File: src/rtl/cpu_control_unit.sv
// Multi-cycle fetch/operand/execute sequencer driving an external 8-bit ALU.
// Each instruction is an opcode byte plus an immediate/address byte; HLT has no operand byte.
module cpu_control_unit #(
    parameter logic [7:0] RESET_PC = 8'h00
) (
    input  logic       clk,
    input  logic       rst,
    output logic [7:0] mem_addr,
    input  logic [7:0] mem_data,
    output logic [7:0] alu_a,
    output logic [7:0] alu_b,
    output logic [2:0] alu_sel,
    input  logic [7:0] alu_y,
    input  logic       alu_z,
    output logic [7:0] acc,
    output logic       zf,
    output logic       instr_done,
    output logic       halted
);

    localparam logic [1:0] S_FETCH   = 2'd0;
    localparam logic [1:0] S_OPERAND = 2'd1;
    localparam logic [1:0] S_EXEC    = 2'd2;
    localparam logic [1:0] S_HALT    = 2'd3;

    localparam logic [2:0] OP_JMP = 3'b101;
    localparam logic [2:0] OP_JZ  = 3'b110;
    localparam logic [2:0] OP_HLT = 3'b111;

    logic [1:0] r_state;
    logic [7:0] r_pc;
    logic [2:0] r_op;   // only ir[7:5] is ever observed, so the ignored low bits are not stored
    logic [7:0] r_opr;
    logic [7:0] r_acc;
    logic       r_zf;
    logic [7:0] w_pc_inc;

    assign w_pc_inc = r_pc + 8'd1;

    always_ff @(posedge clk or posedge rst) begin
        if (rst) begin
            r_state <= S_FETCH;
            r_pc    <= RESET_PC;
            r_op    <= 3'b000;
            r_opr   <= 8'h00;
            r_acc   <= 8'h00;
            r_zf    <= 1'b0;
        end else begin
            case (r_state)
                S_FETCH: begin
                    r_op    <= mem_data[7:5];
                    r_pc    <= w_pc_inc;
                    r_state <= (mem_data[7:5] == OP_HLT) ? S_HALT : S_OPERAND;
                end
                S_OPERAND: begin
                    r_opr   <= mem_data;
                    r_pc    <= w_pc_inc;
                    r_state <= S_EXEC;
                end
                S_EXEC: begin
                    case (r_op)
                        OP_JMP: r_pc <= r_opr;
                        OP_JZ: begin
                            if (r_zf) begin
                                r_pc <= r_opr;
                            end
                        end
                        OP_HLT: begin
                        end
                        default: begin
                            r_acc <= alu_y;
                            r_zf  <= alu_z;
                        end
                    endcase
                    r_state <= S_FETCH;
                end
                S_HALT: r_state <= S_HALT;
                default: r_state <= S_FETCH;
            endcase
        end
    end

    assign mem_addr   = r_pc;
    assign alu_a      = r_acc;
    assign alu_b      = r_opr;
    assign alu_sel    = r_op;
    assign acc        = r_acc;
    assign zf         = r_zf;
    assign instr_done = (r_state == S_EXEC);
    assign halted     = (r_state == S_HALT);

endmodule

File: config.mk
export PLATFORM = ihp-sg13g2
export DESIGN_NAME = cpu_control_unit
export DESIGN_NICKNAME = d
export VERILOG_FILES = /design/src/rtl/cpu_control_unit.sv
export SDC_FILE = /design/constraint.sdc
export NUM_CORES = 1
export LEC_CHECK = 0
export ABC_AREA = 1
export ABC_CLOCK_PERIOD_IN_PS = 920
export BUFFER_PORTS_ARGS = -buffer_cell sg13g2_buf_2
export CORE_MARGIN = 20
export CORE_UTILIZATION = 31
export CTS_CLUSTER_SIZE = 5
export DETAILED_ROUTE_END_ITERATION = 7
export GPL_ROUTABILITY_DRIVEN = 0
export PLACE_DENSITY = 0.63
export SLEW_MARGIN = 10
export SYNTH_ARGS = -nofsm -noshare
export SYNTH_HDL_FRONTEND = slang
export SYNTH_SLANG_ARGS = --single-unit
File: constraint.sdc
create_clock -name clk -period 0.92 [get_ports clk]
set_input_delay 0 -clock clk [delete_from_list [all_inputs] [get_ports clk]]
set_output_delay 0 -clock clk [all_outputs]
set_load 0.05 [all_outputs]
== Word level (Yosys, flattened, before mapping) ==
Cells that the tools add are included.
Storage, ports and cells
  ROM bits: 0
  memory bits (writable): 0
  logic and storage cells: 28
  memories kept: 0
  bits in latches: 0
  flip-flop bits (word level): 30
  output and inout bits: 38
Cells by class
  reduce and logical (&&, ||, !) cells: 6
  bitwise gates (word level): 1
  add/sub/neg operators: 1
  multiplexer cells: 5
  multipliers: 0
  eq/ne operators: 9
  $lt $le $gt $ge: 0
  div/mod/pow operators: 0
  shift-type cells: 0
Operators by type and width (number)
  case mux 8 bit (2 select lines): 2
  == test 3 bit (second input constant): 4
  adder 8 x 1 -> 8 bit (second input constant): 1
  2-to-1 mux 8 bit: 1
  case mux 2 bit (4 select lines): 1
  == test 2 bit (second input constant): 2
  != test 3 x 1 -> 1 bit (second input constant): 1
  != test 3 bit (second input constant): 1
  AND reduction 3 bit: 1
  OR reduction 3 bit: 1
  == test 2 x 1 -> 1 bit (second input constant): 1
  zero test 2 bit: 1
  2-to-1 mux 2 bit: 1
  AND reduction 2 bit: 1
  nonzero test 2 bit: 1
  OR reduction 2 bit: 1
  NOT 1 bit: 1

== Longest topological paths before layout ==
Gate-level depths: netlist of run 1.
  word-level depth: 4
  mapped depth: 9

== Least setup slack after synthesis of run 1 ==
No wires, ideal clock.
  kind: register -> register
  start point: register r_state[1]
  end point: register r_pc[2], in the netlist mem_addr[2]
  period minus slack after synthesis: 1.146 ns
  cell stages (with the launch flop): 10
  setup slack: -0.226 ns
  arrival: 1.028 ns
  required time: 0.801 ns
  cell sequence: dfrbpq_1 inv_8 nor2_2 nor2b_2 buf_8 nor2_2 inv_4 nor2_2 nor2_1 nor2b_2
Between the ends
  elaborated cells on any way between the ends: 9
  those cells by class: 4 x eq/ne; 1 x mux; 4 x reduce/logical
RTL lines
  from (decl): line 30  | logic [1:0] r_state;
  from (signal assigned): line 53  | r_state <= (mem_data[7:5] == OP_HLT) ? S_HALT : S_OPERAND;
  == test 2 bit (*)
  named net instr_done: line 17  | output logic instr_done,
  != test 3 x 1 -> 1 bit (no source line) (tied with other cells)
  AND reduction 3 bit (no source line)
  to (signal assigned): line 52  | r_pc <= w_pc_inc;
  to (signal assigned): line 57  | r_pc <= w_pc_inc;
  to (signal assigned): line 62  | OP_JMP: r_pc <= r_opr;
  to (decl): line 31  | logic [7:0] r_pc;
Mark *: on every way through the listed nets, which the timed path passes. The rest lies on a longest branch.
A chain may end at the register's enable or synchronous reset.

== Final worst setup path of run 1 ==
  start point: register r_zf, in the netlist zf
  end point: register r_pc[2], in the netlist mem_addr[2]
Between the ends
  longest elaborated chain between the ends: 2
Ends and longest elaborated chain
  from (decl): line 35  | logic r_zf;
  from (signal assigned): line 72  | r_zf <= alu_z;
  != test 3 bit (no source line)
  AND reduction 3 bit (no source line)
No other way between the ends.

==> metrics.txt, run 1 <==
status completed; DRC violations left 0; Final Hold Fails 0; post-synthesis sequential area ratio 57.90%; initial drt markers 35; Place WS 0.002106 ns; Clk pin slew, worst setup/hold paths 0.04 ns; DR vias 1211; final non-filler cell total 242; CTS buffer count 9; Worst Path Arrival 1.02 ns; Core Area 7845 um2; crit end category flop; cell area after synthesis 2538 um2; Ant. Diodes 0; Mapped Avg Cell Area 18.66 um2; vias in the first global route 1329; endpoints failing setup 0; GRT Total Usage 4.713%; Nets 259; max_slew headroom 90.94%; cells after synthesis 136; first drt pass iteration count 4; Clock Latency Late Sink 0.22 ns; DRT Wirelength 5550 um; unrepaired setup endpoints after global routing true; antenna violations before repair 0; share of layout cells above drive strength 1 40.08%; Min Clock Period, post-route 0.9096 ns; Crit Path Class flop to flop; Lkg Pwr 286.7 nW; GRT Residual Overflow 0; peak supply drop 11.36 mV; Final Max Slew Viols 0; Crit Path Max Fanout 7; I/O pin count 57; WP data required 1.03 ns; yosys warns 1; Syn Nets 155; DP Cell Count 201; PD cells 2078 nW/um2; largest net degree at the start of global routing 9; library cells used by synthesis 21; Routed WL per cell 22.93 um; antenna-violating nets left 0; P&R area growth vs syn 44.67%; Worst Tran Pin Value 0.2272 ns; CTS Buffer Depth 2; Die H 130.5 um; Peak Freq 1099 MHz; setup ws final 0.01042 ns; cell mode on critical path nand3_1; htree depth 3; Die Width 130.5 um; #FFs+latches synth 30; port bufs 56; Die Area 17030 um2; max-fanout violation count 0; crit start category flop; first-pass GRT wire length 8683 um; CTS tree done; Worst path slowest cell dfrbpq_1; DP HPWL 4162 um; root buf cell buf_4; final setup skew 0.003909 ns; critical path's largest stage delay 0.21 ns; vias per cell 5.004; max cap viols 0; Cell Rows 23; Initial Utilization 32.35%; Post-Route Setup TNS 0 ns; crit share post-route 98.87%; tap cells 0; CP cell instances nand2_2 > nand3_1 > nand2_1 > nor2_2 > buf_1 > nand3_1 > nor2b_2; HP Class input pin to async pin; # clock sinks 30
==> critical path: cells and delay by family, from the launching register on <==
kind                   cells  cell delay, ns
and+or+nand+nor            6            0.47
buffers and inverters      1            0.11
DFF                        1            0.21
==> where the power goes <==
part,switching (mW),internal (mW)
registers,0.321,2.73
clock network,0.311,0.387
logic,2.45,1.43
total,3.09,4.55
==> per-stage QoR <==
step | cell area [um2] | hold slack, ns | power [mW] | util (%)
after detailed placement | 3124 | 0.1893 | 6.747 | 39.82
after global placement | 3124 | 0.1895 | 6.733 | 39.82
final | 3672 | 0.1368 | 7.633 | 46.81
after global routing | 3672 | 0.1442 | 8.078 | 46.81
after CTS | 3565 | 0.1431 | 7.519 | 45.44
after floorplan | 2560 | 0.09939 | 5.751 | -
==> synth_stat cells <==
cell type | instances | area share (%)
a21oi_1 | 8 | 2.9
a21oi_2 | 2 | 1.1
a22oi_1 | 2 | 0.85
buf_1 | 9 | 2.6
buf_8 | 1 | 0.93
dfrbpq_1 | 30 | 58
inv_1 | 12 | 2.6
inv_4 | 1 | 0.43
inv_8 | 1 | 0.71
mux2_1 | 16 | 11
nand2_1 | 20 | 5.7
nand2_2 | 1 | 0.43
nand2b_1 | 5 | 1.8
nand3_1 | 7 | 2.5
nand4_1 | 2 | 0.86
nor2_1 | 6 | 1.7
nor2_2 | 3 | 1.3
nor2b_1 | 1 | 0.36
nor2b_2 | 3 | 1.5
nor3_2 | 1 | 0.64
o21ai_1 | 5 | 1.8
==> layer usage <==
metal | GRT usage, % | routed length, um | up-vias
Metal1 | - | - | 677
Metal4 | 0 | 35 | 0
Metal2 | 13.17 | 3390 | 526
Metal3 | 6.562 | 2124 | 8
Metal5 | 0 | 0 | -
==> final timing paths <==
path	from	end	slack (ns)	cells after the start
worst max register to register	zf	mem_addr[2]	0.01	7
worst max-delay path	zf	mem_addr[2]	0.01	7
max in group asynchronous	rst	alu_b[1]	0.55	3
worst min register to register	mem_addr[3]	mem_addr[3]	0.30	2
min in group clk	mem_addr[3]	mem_addr[3]	0.30	2
worst min-delay path	rst	acc[4]	0.14	2
==> cell families (layout without fill, tap and decap cells) <==
logic type,count (synthesis),count (layout),synth area share [%]
muxes,16,16,11.44
DFF,30,30,57.90
AOI/OAI and AO/OA,17,17,6.645
buffers and inverters,24,130,7.220
and+or+nand+nor,49,49,16.80
==> registers in the layout, summed over array words and instances, names as in the netlist <==
name      cells
acc           8
alu_b         8
alu_sel       3
mem_addr      8
r_state       2
zf            1
==> cell type report <==
| cell class | count | area [um2] |
|---|---|---|
| timing repair buffer | 103 | 1020 |
| sequential | 30 | 1479 |
| clock buffer | 11 | 145.2 |
| multi-input combinational | 82 | 916.3 |
| inverter | 14 | 101.6 |
| clock inverter | 2 | 10.89 |
| fill | 473 | 4173 |
==> layout by cell type, fill, tap and decap left out, types with 2 or more instances in the layout <==
master and n:
dfrbpq_1 25, dlygate4sd3_1 17, nor2_2 6, a22oi_1 2, nand2_1 19, a21oi_2 5
a21oi_1 5, dfrbpq_2 5, inv_4 2, nand2_2 2, mux2_1 16, nor2b_2 3
buf_2 61, inv_1 12, buf_4 10, o21ai_1 5, nor2_1 3, nand4_1 2
nand3_1 7, nand2b_1 5, buf_1 26
==> what timing repair did <==
action / 4_1_cts / 5_1_grt
pin swaps: 1 / 6
hold endpoints to repair: 21 / 0
hold buffers: 17 / 0
endpoints found under the setup margin: 5 / 16
gates cloned: 0 / 0
setup buffers: 0 / 11
gates resized for setup: 2 / 8
No activity file was read; power rests on OpenSTA's default activity.
==> run 2: changes to the inputs <==
--- a/config.mk
+++ b/config.mk
@@ -5,7 +5,7 @@
 export SDC_FILE = /design/constraint.sdc
 export NUM_CORES = 1
 export LEC_CHECK = 0
-export ABC_AREA = 1
+export ABC_AREA = 0
 export ABC_CLOCK_PERIOD_IN_PS = 920
 export BUFFER_PORTS_ARGS = -buffer_cell sg13g2_buf_2
 export CORE_MARGIN = 20
==> run 2 against run 1 <==
  * Routed wire length increased by 4.6%
  * Sequential share of layout area rose by 0.78 points
  * Largest power group unchanged
  * Utilization down 0.72 points
  * Sequential power fell by 3%
  * Area after synthesis decreased by 0.14%
  * Combinational power down 9.0%
  * Global-route usage about the same
  * The run now ends with negative setup slack unresolved
==> metrics.txt, run 2 <==
status finished with violations (was completed); violated checks negative setup slack; WP data required 0.98 ns (was 1.03 ns); Peak Freq 1038 MHz (was 1099 MHz); Seq pwr share 40.8% (was 40.0%); crit end category flop (unchanged); Compound-Gate Fraction of Synth Area 8.518% (was 6.645%); DP HPWL 4544 um (was 4162 um); peak supply drop 24.52 mV (was 11.36 mV); crit start category flop (unchanged); P&R area growth vs syn 42.66% (was 44.67%); cell area after synthesis 2535 um2 (was 2538 um2); Final Hold Fails 0 (unchanged); Die H 130.4 um (was 130.5 um); tap cells 0 (unchanged); Comb power frac 48.9% (was 50.8%); Die Area 17010 um2 (was 17030 um2); commonest non-fill, non-tap cell in the layout buf_2 (unchanged); cell-internal power 4.389 mW (was 4.547 mW); unrepaired setup endpoints after global routing true (unchanged); GRT Residual Overflow 0 (unchanged); largest family of logic cells by synthesized area multiplexers (was simple AND/OR/NAND/NOR gates); Final Max Slew Viols 0 (unchanged); Mapped Avg Cell Area 19.50 um2 (was 18.66 um2); final setup skew 0.006204 ns (was 0.003909 ns); CTS Buffer Depth 2 (unchanged); endpoints failing setup 1 (was 0); most frequent cells in the layout buf_2, dfrbpq_1, buf_1, mux2_1, dlygate4sd3_1 (was buf_2, buf_1, dfrbpq_1, nand2_1, dlygate4sd3_1); Cell Rows 23 (unchanged); cells after synthesis 130 (was 136); vias per cell 5.215 (was 5.004); post-synth top area share 57.98% (was 57.90%); initial drt markers 41 (was 35); antenna violations before repair 0 (unchanged); # clock sinks 30 (unchanged); largest net degree at the start of global routing 9 (unchanged); Clk pin slew, worst setup/hold paths 0.04 ns (about the same); Place WS -0.02953 ns (was 0.002106 ns); #FFs+latches synth 30 (unchanged); DR vias 1189 (was 1211); root buf cell buf_4 (unchanged); Die Width 130.4 um (was 130.5 um); PD cells 1997 nW/um2 (was 2078 nW/um2); first-pass GRT wire length 8791 um (was 8683 um); Initial Utilization 32.31% (was 32.35%); sw frac 39.21% (was 40.43%); share of layout cells above drive strength 1 39.04% (was 40.08%); Worst Tran Pin Value 0.2031 ns (was 0.2272 ns); Core Area 7845 um2 (unchanged); max_slew headroom 91.90% (was 90.94%); crit share post-route 104.7% (was 98.87%); simple-gate share of the synthesized area 12.38% (was 16.80%); HP Class input pin to async pin (unchanged); antenna-violating nets left 0 (unchanged); Crit Path Class flop to flop (unchanged); Lkg Pwr 290.8 nW (was 286.7 nW); CTS buffer count 9 (unchanged); GRT Total Usage 4.742% (was 4.713%); Syn Nets 149 (was 155); first drt pass iteration count 4 (unchanged); DRC violations left 0 (unchanged); Ant. Diodes 0 (unchanged); Pwr Total 7.221 mW (was 7.633 mW); hold_ws 0.1388 ns (was 0.1368 ns); multiplexer area fraction after synthesis 13.60% (was 11.44%); xor/xnor share of the synthesized area 0.5727% (was 0%); Crit Path Max Fanout 3 (was 7); Routed WL per cell 25.46 um (was 22.93 um); Commonest cells post-synth dfrbpq_1, mux2_1, inv_1, o21ai_1, buf_1 (was dfrbpq_1, nand2_1, mux2_1, inv_1, buf_1); vias in the first global route 1300 (was 1329); count leader, synth dfrbpq_1 (unchanged); sw power 2.832 mW (was 3.086 mW); yosys warns 1 (unchanged); Worst Path Arrival 1.03 ns (was 1.02 ns); Clk pwr share 10.3% (was 9.2%); htree depth 3 (unchanged); DRT Wirelength 5805 um (was 5550 um); Min Clock Period, post-route 0.9631 ns (was 0.9096 ns); Area contributors post-synth dfrbpq_1, mux2_1, o21ai_1 (was dfrbpq_1, mux2_1, nand2_1); max-fanout violation count 0 (unchanged); CTS tree done (unchanged); ys flop type dfrbpq_1 (unchanged); Yosys top cell by area dfrbpq_1 (unchanged); max cap viols 0 (unchanged); Clock Latency Late Sink 0.21 ns (was 0.22 ns); port bufs 56 (unchanged); I/O pin count 57 (unchanged); library cells used by synthesis 23 (was 21); post-synthesis sequential area ratio 57.98% (was 57.90%); Nets 242 (was 259); setup ws final -0.04307 ns (was 0.01042 ns)
==> run 2: timing repair <==
item                                    CTS  global route
endpoints found under the setup margin    2            18
setup buffers                             1             1
pin swaps                                 1             3
endpoints found under the hold margin    20             0
resized for setup                         1             5
hold buffers                             17             0
==> run 2: cell type report <==
cell class | instances | area (um2)
clock buffers | 14 | 166.9
inverters | 12 | 67.13
repair buffers | 95 | 978.0
multi-input cells | 75 | 909.0
clock inverters | 2 | 10.89
fillers | 459 | 4229
flip-flops and latches | 30 | 1484
==> run 2: power by group through the flow <==
stage | Sequential [mW] | Combinational (mW) | Clock (mW)
floorplan | 3.93 | 1.51 | 0
global placement | 2.97 | 3.46 | 0
detailed placement | 2.98 | 3.47 | 0
CTS | 2.96 | 3.53 | 0.760
global route | 3.01 | 3.75 | 0.811
finish | 2.95 | 3.53 | 0.741
==> run 2: worst paths after layout <==
check                      slack, ns         from           to  depth (start not counted)
setup reg to reg               -0.04  mem_addr[3]  mem_addr[7]                          4
hold reg to reg                 0.31     alu_b[5]     alu_b[5]                          2
setup / recovery               -0.04  mem_addr[3]  mem_addr[7]                          4
hold / removal                  0.14          rst       acc[5]                          2
min in group clk                0.31     alu_b[5]     alu_b[5]                          2
max in group asynchronous       0.56          rst  mem_addr[1]                          3
==> run 2: worst max-delay path, cell delays in order, from the launching register on <==
cell and delay, ns:
dfrbpq_2 0.18, and4_2 0.20, nand4_1 0.13, mux2_1 0.15, a221oi_1 0.15
==> run 2: routing by layer <==
layer   vias up  routed length, um  track usage [%]  part of all wire (%)
Metal5        -                  0                0                     0
Metal4        0                 39                0                  0.67
Metal3       10               2117            6.316                    36
Metal2      523               3647            13.64                    63
Metal1      656                  -                -                     -
==> run 2: kinds of logic (layout without fill, tap and decap cells) <==
| logic type | Yosys count | in the layout |
|---|---|---|
| multiplexers | 19 | 19 |
| AND/OR/NAND/NOR | 35 | 35 |
| AO/OA/AOI/OAI | 20 | 20 |
| buffers and inverters | 25 | 123 |
| XOR/XNOR | 1 | 1 |
| flip-flops | 30 | 30 |
==> run 2: through the flow <==
step                util [%]  cell area [um2]  instances  setup TNS (ns)
detailed placement     39.87             3128        193        -0.02953
CTS                    45.79             3593        227               0
floorplan                  -             2558        130         -0.1520
global route           46.09             3616        228         -0.1717
global placement       39.87             3128        193               0
finish                 46.09             3616        228        -0.04307
==> run 3: changes to the inputs <==
--- a/config.mk
+++ b/config.mk
@@ -9,11 +9,11 @@
 export ABC_CLOCK_PERIOD_IN_PS = 920
 export BUFFER_PORTS_ARGS = -buffer_cell sg13g2_buf_2
 export CORE_MARGIN = 20
-export CORE_UTILIZATION = 31
+export CORE_UTILIZATION = 45
 export CTS_CLUSTER_SIZE = 5
 export DETAILED_ROUTE_END_ITERATION = 7
 export GPL_ROUTABILITY_DRIVEN = 0
-export PLACE_DENSITY = 0.63
+export PLACE_DENSITY = 0.84
 export SLEW_MARGIN = 10
 export SYNTH_ARGS = -nofsm -noshare
 export SYNTH_HDL_FRONTEND = slang
==> run 3 against run 2 <==
  * The flow still finishes with violations (negative setup slack)
  * Power increased by 5.1%
  * Fmax decreased by 0.10%
  * First-iteration DRC count increased to 3.6 times the previous value
  * Count of clock-buffer cells in the layout unchanged
  * Critical path depth unchanged
  * Clock power increased by 4.9%
  * Sequential power increased by 2%
  * Global-route usage increased by 2.5 points
  * Utilization increased by 23 points
  * Design area increased by 3.5%
  * Largest power group unchanged
==> metrics.txt, run 3 (synthesis gave the netlist of run 2 again) <==
DRC violations left 0 (unchanged); Die Width 115.1 um (was 130.4 um); R2R depth 4 (unchanged); HP Class input pin to async pin (unchanged); max-fanout violation count 0 (unchanged); antenna-violating nets left 0 (unchanged); Crit Path Class flop to flop (unchanged); setup ws final -0.04406 ns (was -0.04307 ns); first drt pass iteration count 4 (unchanged); CTS tree done (unchanged); crit start category flop (unchanged); tap cells 0 (unchanged); peak supply drop 37.36 mV (was 24.52 mV); cell-internal power 4.516 mW (was 4.389 mW); final setup skew 0.008717 ns (was 0.006204 ns); GRT Total Usage 7.243% (was 4.742%); vias in the first global route 1365 (was 1300); CTS Buffer Depth 2 (unchanged); hold_ws 0.1091 ns (was 0.1388 ns); antenna violations before repair 0 (unchanged); first-pass GRT wire length 9972 um (was 8791 um); violated checks negative setup slack (unchanged); Comb power frac 50.2% (was 48.9%); Final Hold Fails 0 (unchanged); root buf cell buf_4 (unchanged); Min Clock Period, post-route 0.9641 ns (was 0.9631 ns); CP cell instances nand3b_1 > a21o_2 > mux2_1 > a221oi_1 (was and4_2 > nand4_1 > mux2_1 > a221oi_1); Worst path slowest cell a21o_2 (was and4_2); PD cells 2029 nW/um2 (was 1997 nW/um2); Place WS -0.04412 ns (was -0.02953 ns); WP data required 0.99 ns (was 0.98 ns); initial drt markers 149 (was 41); max_slew headroom 91.37% (was 91.90%); unrepaired setup endpoints after global routing true (unchanged); Nets 253 (was 242); Cell Rows 19 (was 23); Final Max Slew Viols 0 (unchanged); sw power 3.074 mW (was 2.832 mW); Core Area 5378 um2 (was 7845 um2); max cap viols 0 (unchanged); Routed WL per cell 28.49 um (was 25.46 um); Die Area 13240 um2 (was 17010 um2); GRT Residual Overflow 0 (unchanged); htree depth 3 (unchanged); DR vias 1410 (was 1189); Clock Latency Late Sink 0.22 ns (was 0.21 ns); CTS buffer count 9 (unchanged); crit share post-route 104.8% (was 104.7%); vias per cell 5.900 (was 5.215); Worst Path Arrival 1.04 ns (was 1.03 ns); # clock sinks 30 (unchanged); Peak Freq 1037 MHz (was 1038 MHz); most frequent cells in the layout buf_2, buf_1, dfrbpq_1, mux2_1, dlygate4sd3_1 (was buf_2, dfrbpq_1, buf_1, mux2_1, dlygate4sd3_1); DP HPWL 4672 um (was 4544 um); Pwr Total 7.590 mW (was 7.221 mW); commonest non-fill, non-tap cell in the layout buf_2 (unchanged); status finished with violations (unchanged); share of layout cells above drive strength 1 38.49% (was 39.04%); largest net degree at the start of global routing 9 (unchanged); Clk pin slew, worst setup/hold paths 0.04 ns (about the same); Worst Tran Pin Value 0.2163 ns (was 0.2031 ns); I/O pin count 57 (unchanged); DRT Wirelength 6810 um (was 5805 um); crit end category flop (unchanged); Lkg Pwr 139.3 nW (was 290.8 nW); critical path's largest stage delay 0.21 ns (was 0.20 ns); Ant. Diodes 0 (unchanged); Seq pwr share 39.6% (was 40.8%); port bufs 56 (unchanged); Initial Utilization 47.13% (was 32.31%); Clk pwr share 10.2% (was 10.3%); P&R area growth vs syn 47.60% (was 42.66%); endpoints failing setup 8 (was 1); Crit Path Max Fanout 7 (was 3); sw frac 40.50% (was 39.21%); Die H 115.1 um (was 130.4 um)
-- run 3: changes by cell type in the layout (fill, tap and decap cells not counted) --
cell and change:
dfrbpq_2 +1, nand2_2 +1, buf_1 +10, nand2_1 -1, dlygate4sd3_1 +1, dfrbpq_1 -1
buf_2 -2, nor4_2 +1, buf_8 +1, buf_4 +1, nor4_1 -1
-- run 3: path summary, 6_finish.rpt --
path,from,endpoint,slack (ns)
max,alu_sel[0],mem_addr[7],-0.04
min,rst,acc[7],0.11
max reg2reg,alu_sel[0],mem_addr[7],-0.04
min reg2reg,acc[7],acc[7],0.34
max in group asynchronous,rst,mem_addr[1],0.52
min in group clk,mem_data[3],alu_b[3],0.31
-- run 3: area by class of cell --
| type | count | area [um2] |
|---|---|---|
| fill | 213 | 1637 |
| sequential | 30 | 1486 |
| timing repair buffer | 106 | 1087 |
| multi-input combinational | 75 | 923.5 |
| clock buffer | 14 | 166.9 |
| inverter | 12 | 67.13 |
| clock inverter | 2 | 10.89 |
-- run 3: power by group through the flow --
stage               logic [mW]  clock network [mW]  registers, mW
CTS                       3.62               0.753           2.99
global route              4.00               0.838           3.06
floorplan                 1.51                   0           3.93
detailed placement        3.45                   0           3.00
finish                    3.81               0.777           3.01
global placement          3.37                   0           2.97
-- run 3: worst max-delay path: cells and delay by family, from the launching register on --
kind             cells  cell delay (ns)
AO/OA/AOI/OAI        2             0.34
flip-flops           1             0.20
multiplexers         1             0.15
AND/OR/NAND/NOR      1             0.13
-- run 3: repair_timing --
item / 4_1_cts / 5_1_grt
resized for setup: 4 / 10
pin swaps: 4 / 6
hold buffers: 17 / 1
setup buffers: 8 / 3
setup endpoints to repair: 8 / 19
endpoints found under the hold margin: 19 / 1
-- run 3: per-layer routing --
metal   GRT usage, %  up-vias  wire length [um]
Metal4        0.4088        2               332
Metal2         21.66      655              4133
Metal5             0        -                 7
Metal3         8.625       72              2338
Metal1             -      681                 -
-- run 3: stage by stage --
| stage | cells | util (%) | instance area, um2 | setup TNS (ns) |
|---|---|---|---|---|
| global placement | 195 | 58.06 | 3123 | 0 |
| detailed placement | 195 | 58.06 | 3123 | -0.06029 |
| CTS | 236 | 67.81 | 3647 | -0.02663 |
| floorplan | 130 | - | 2558 | -0.1520 |
| finish | 239 | 69.57 | 3741 | -0.1574 |
| global route | 239 | 69.57 | 3741 | -0.6713 |
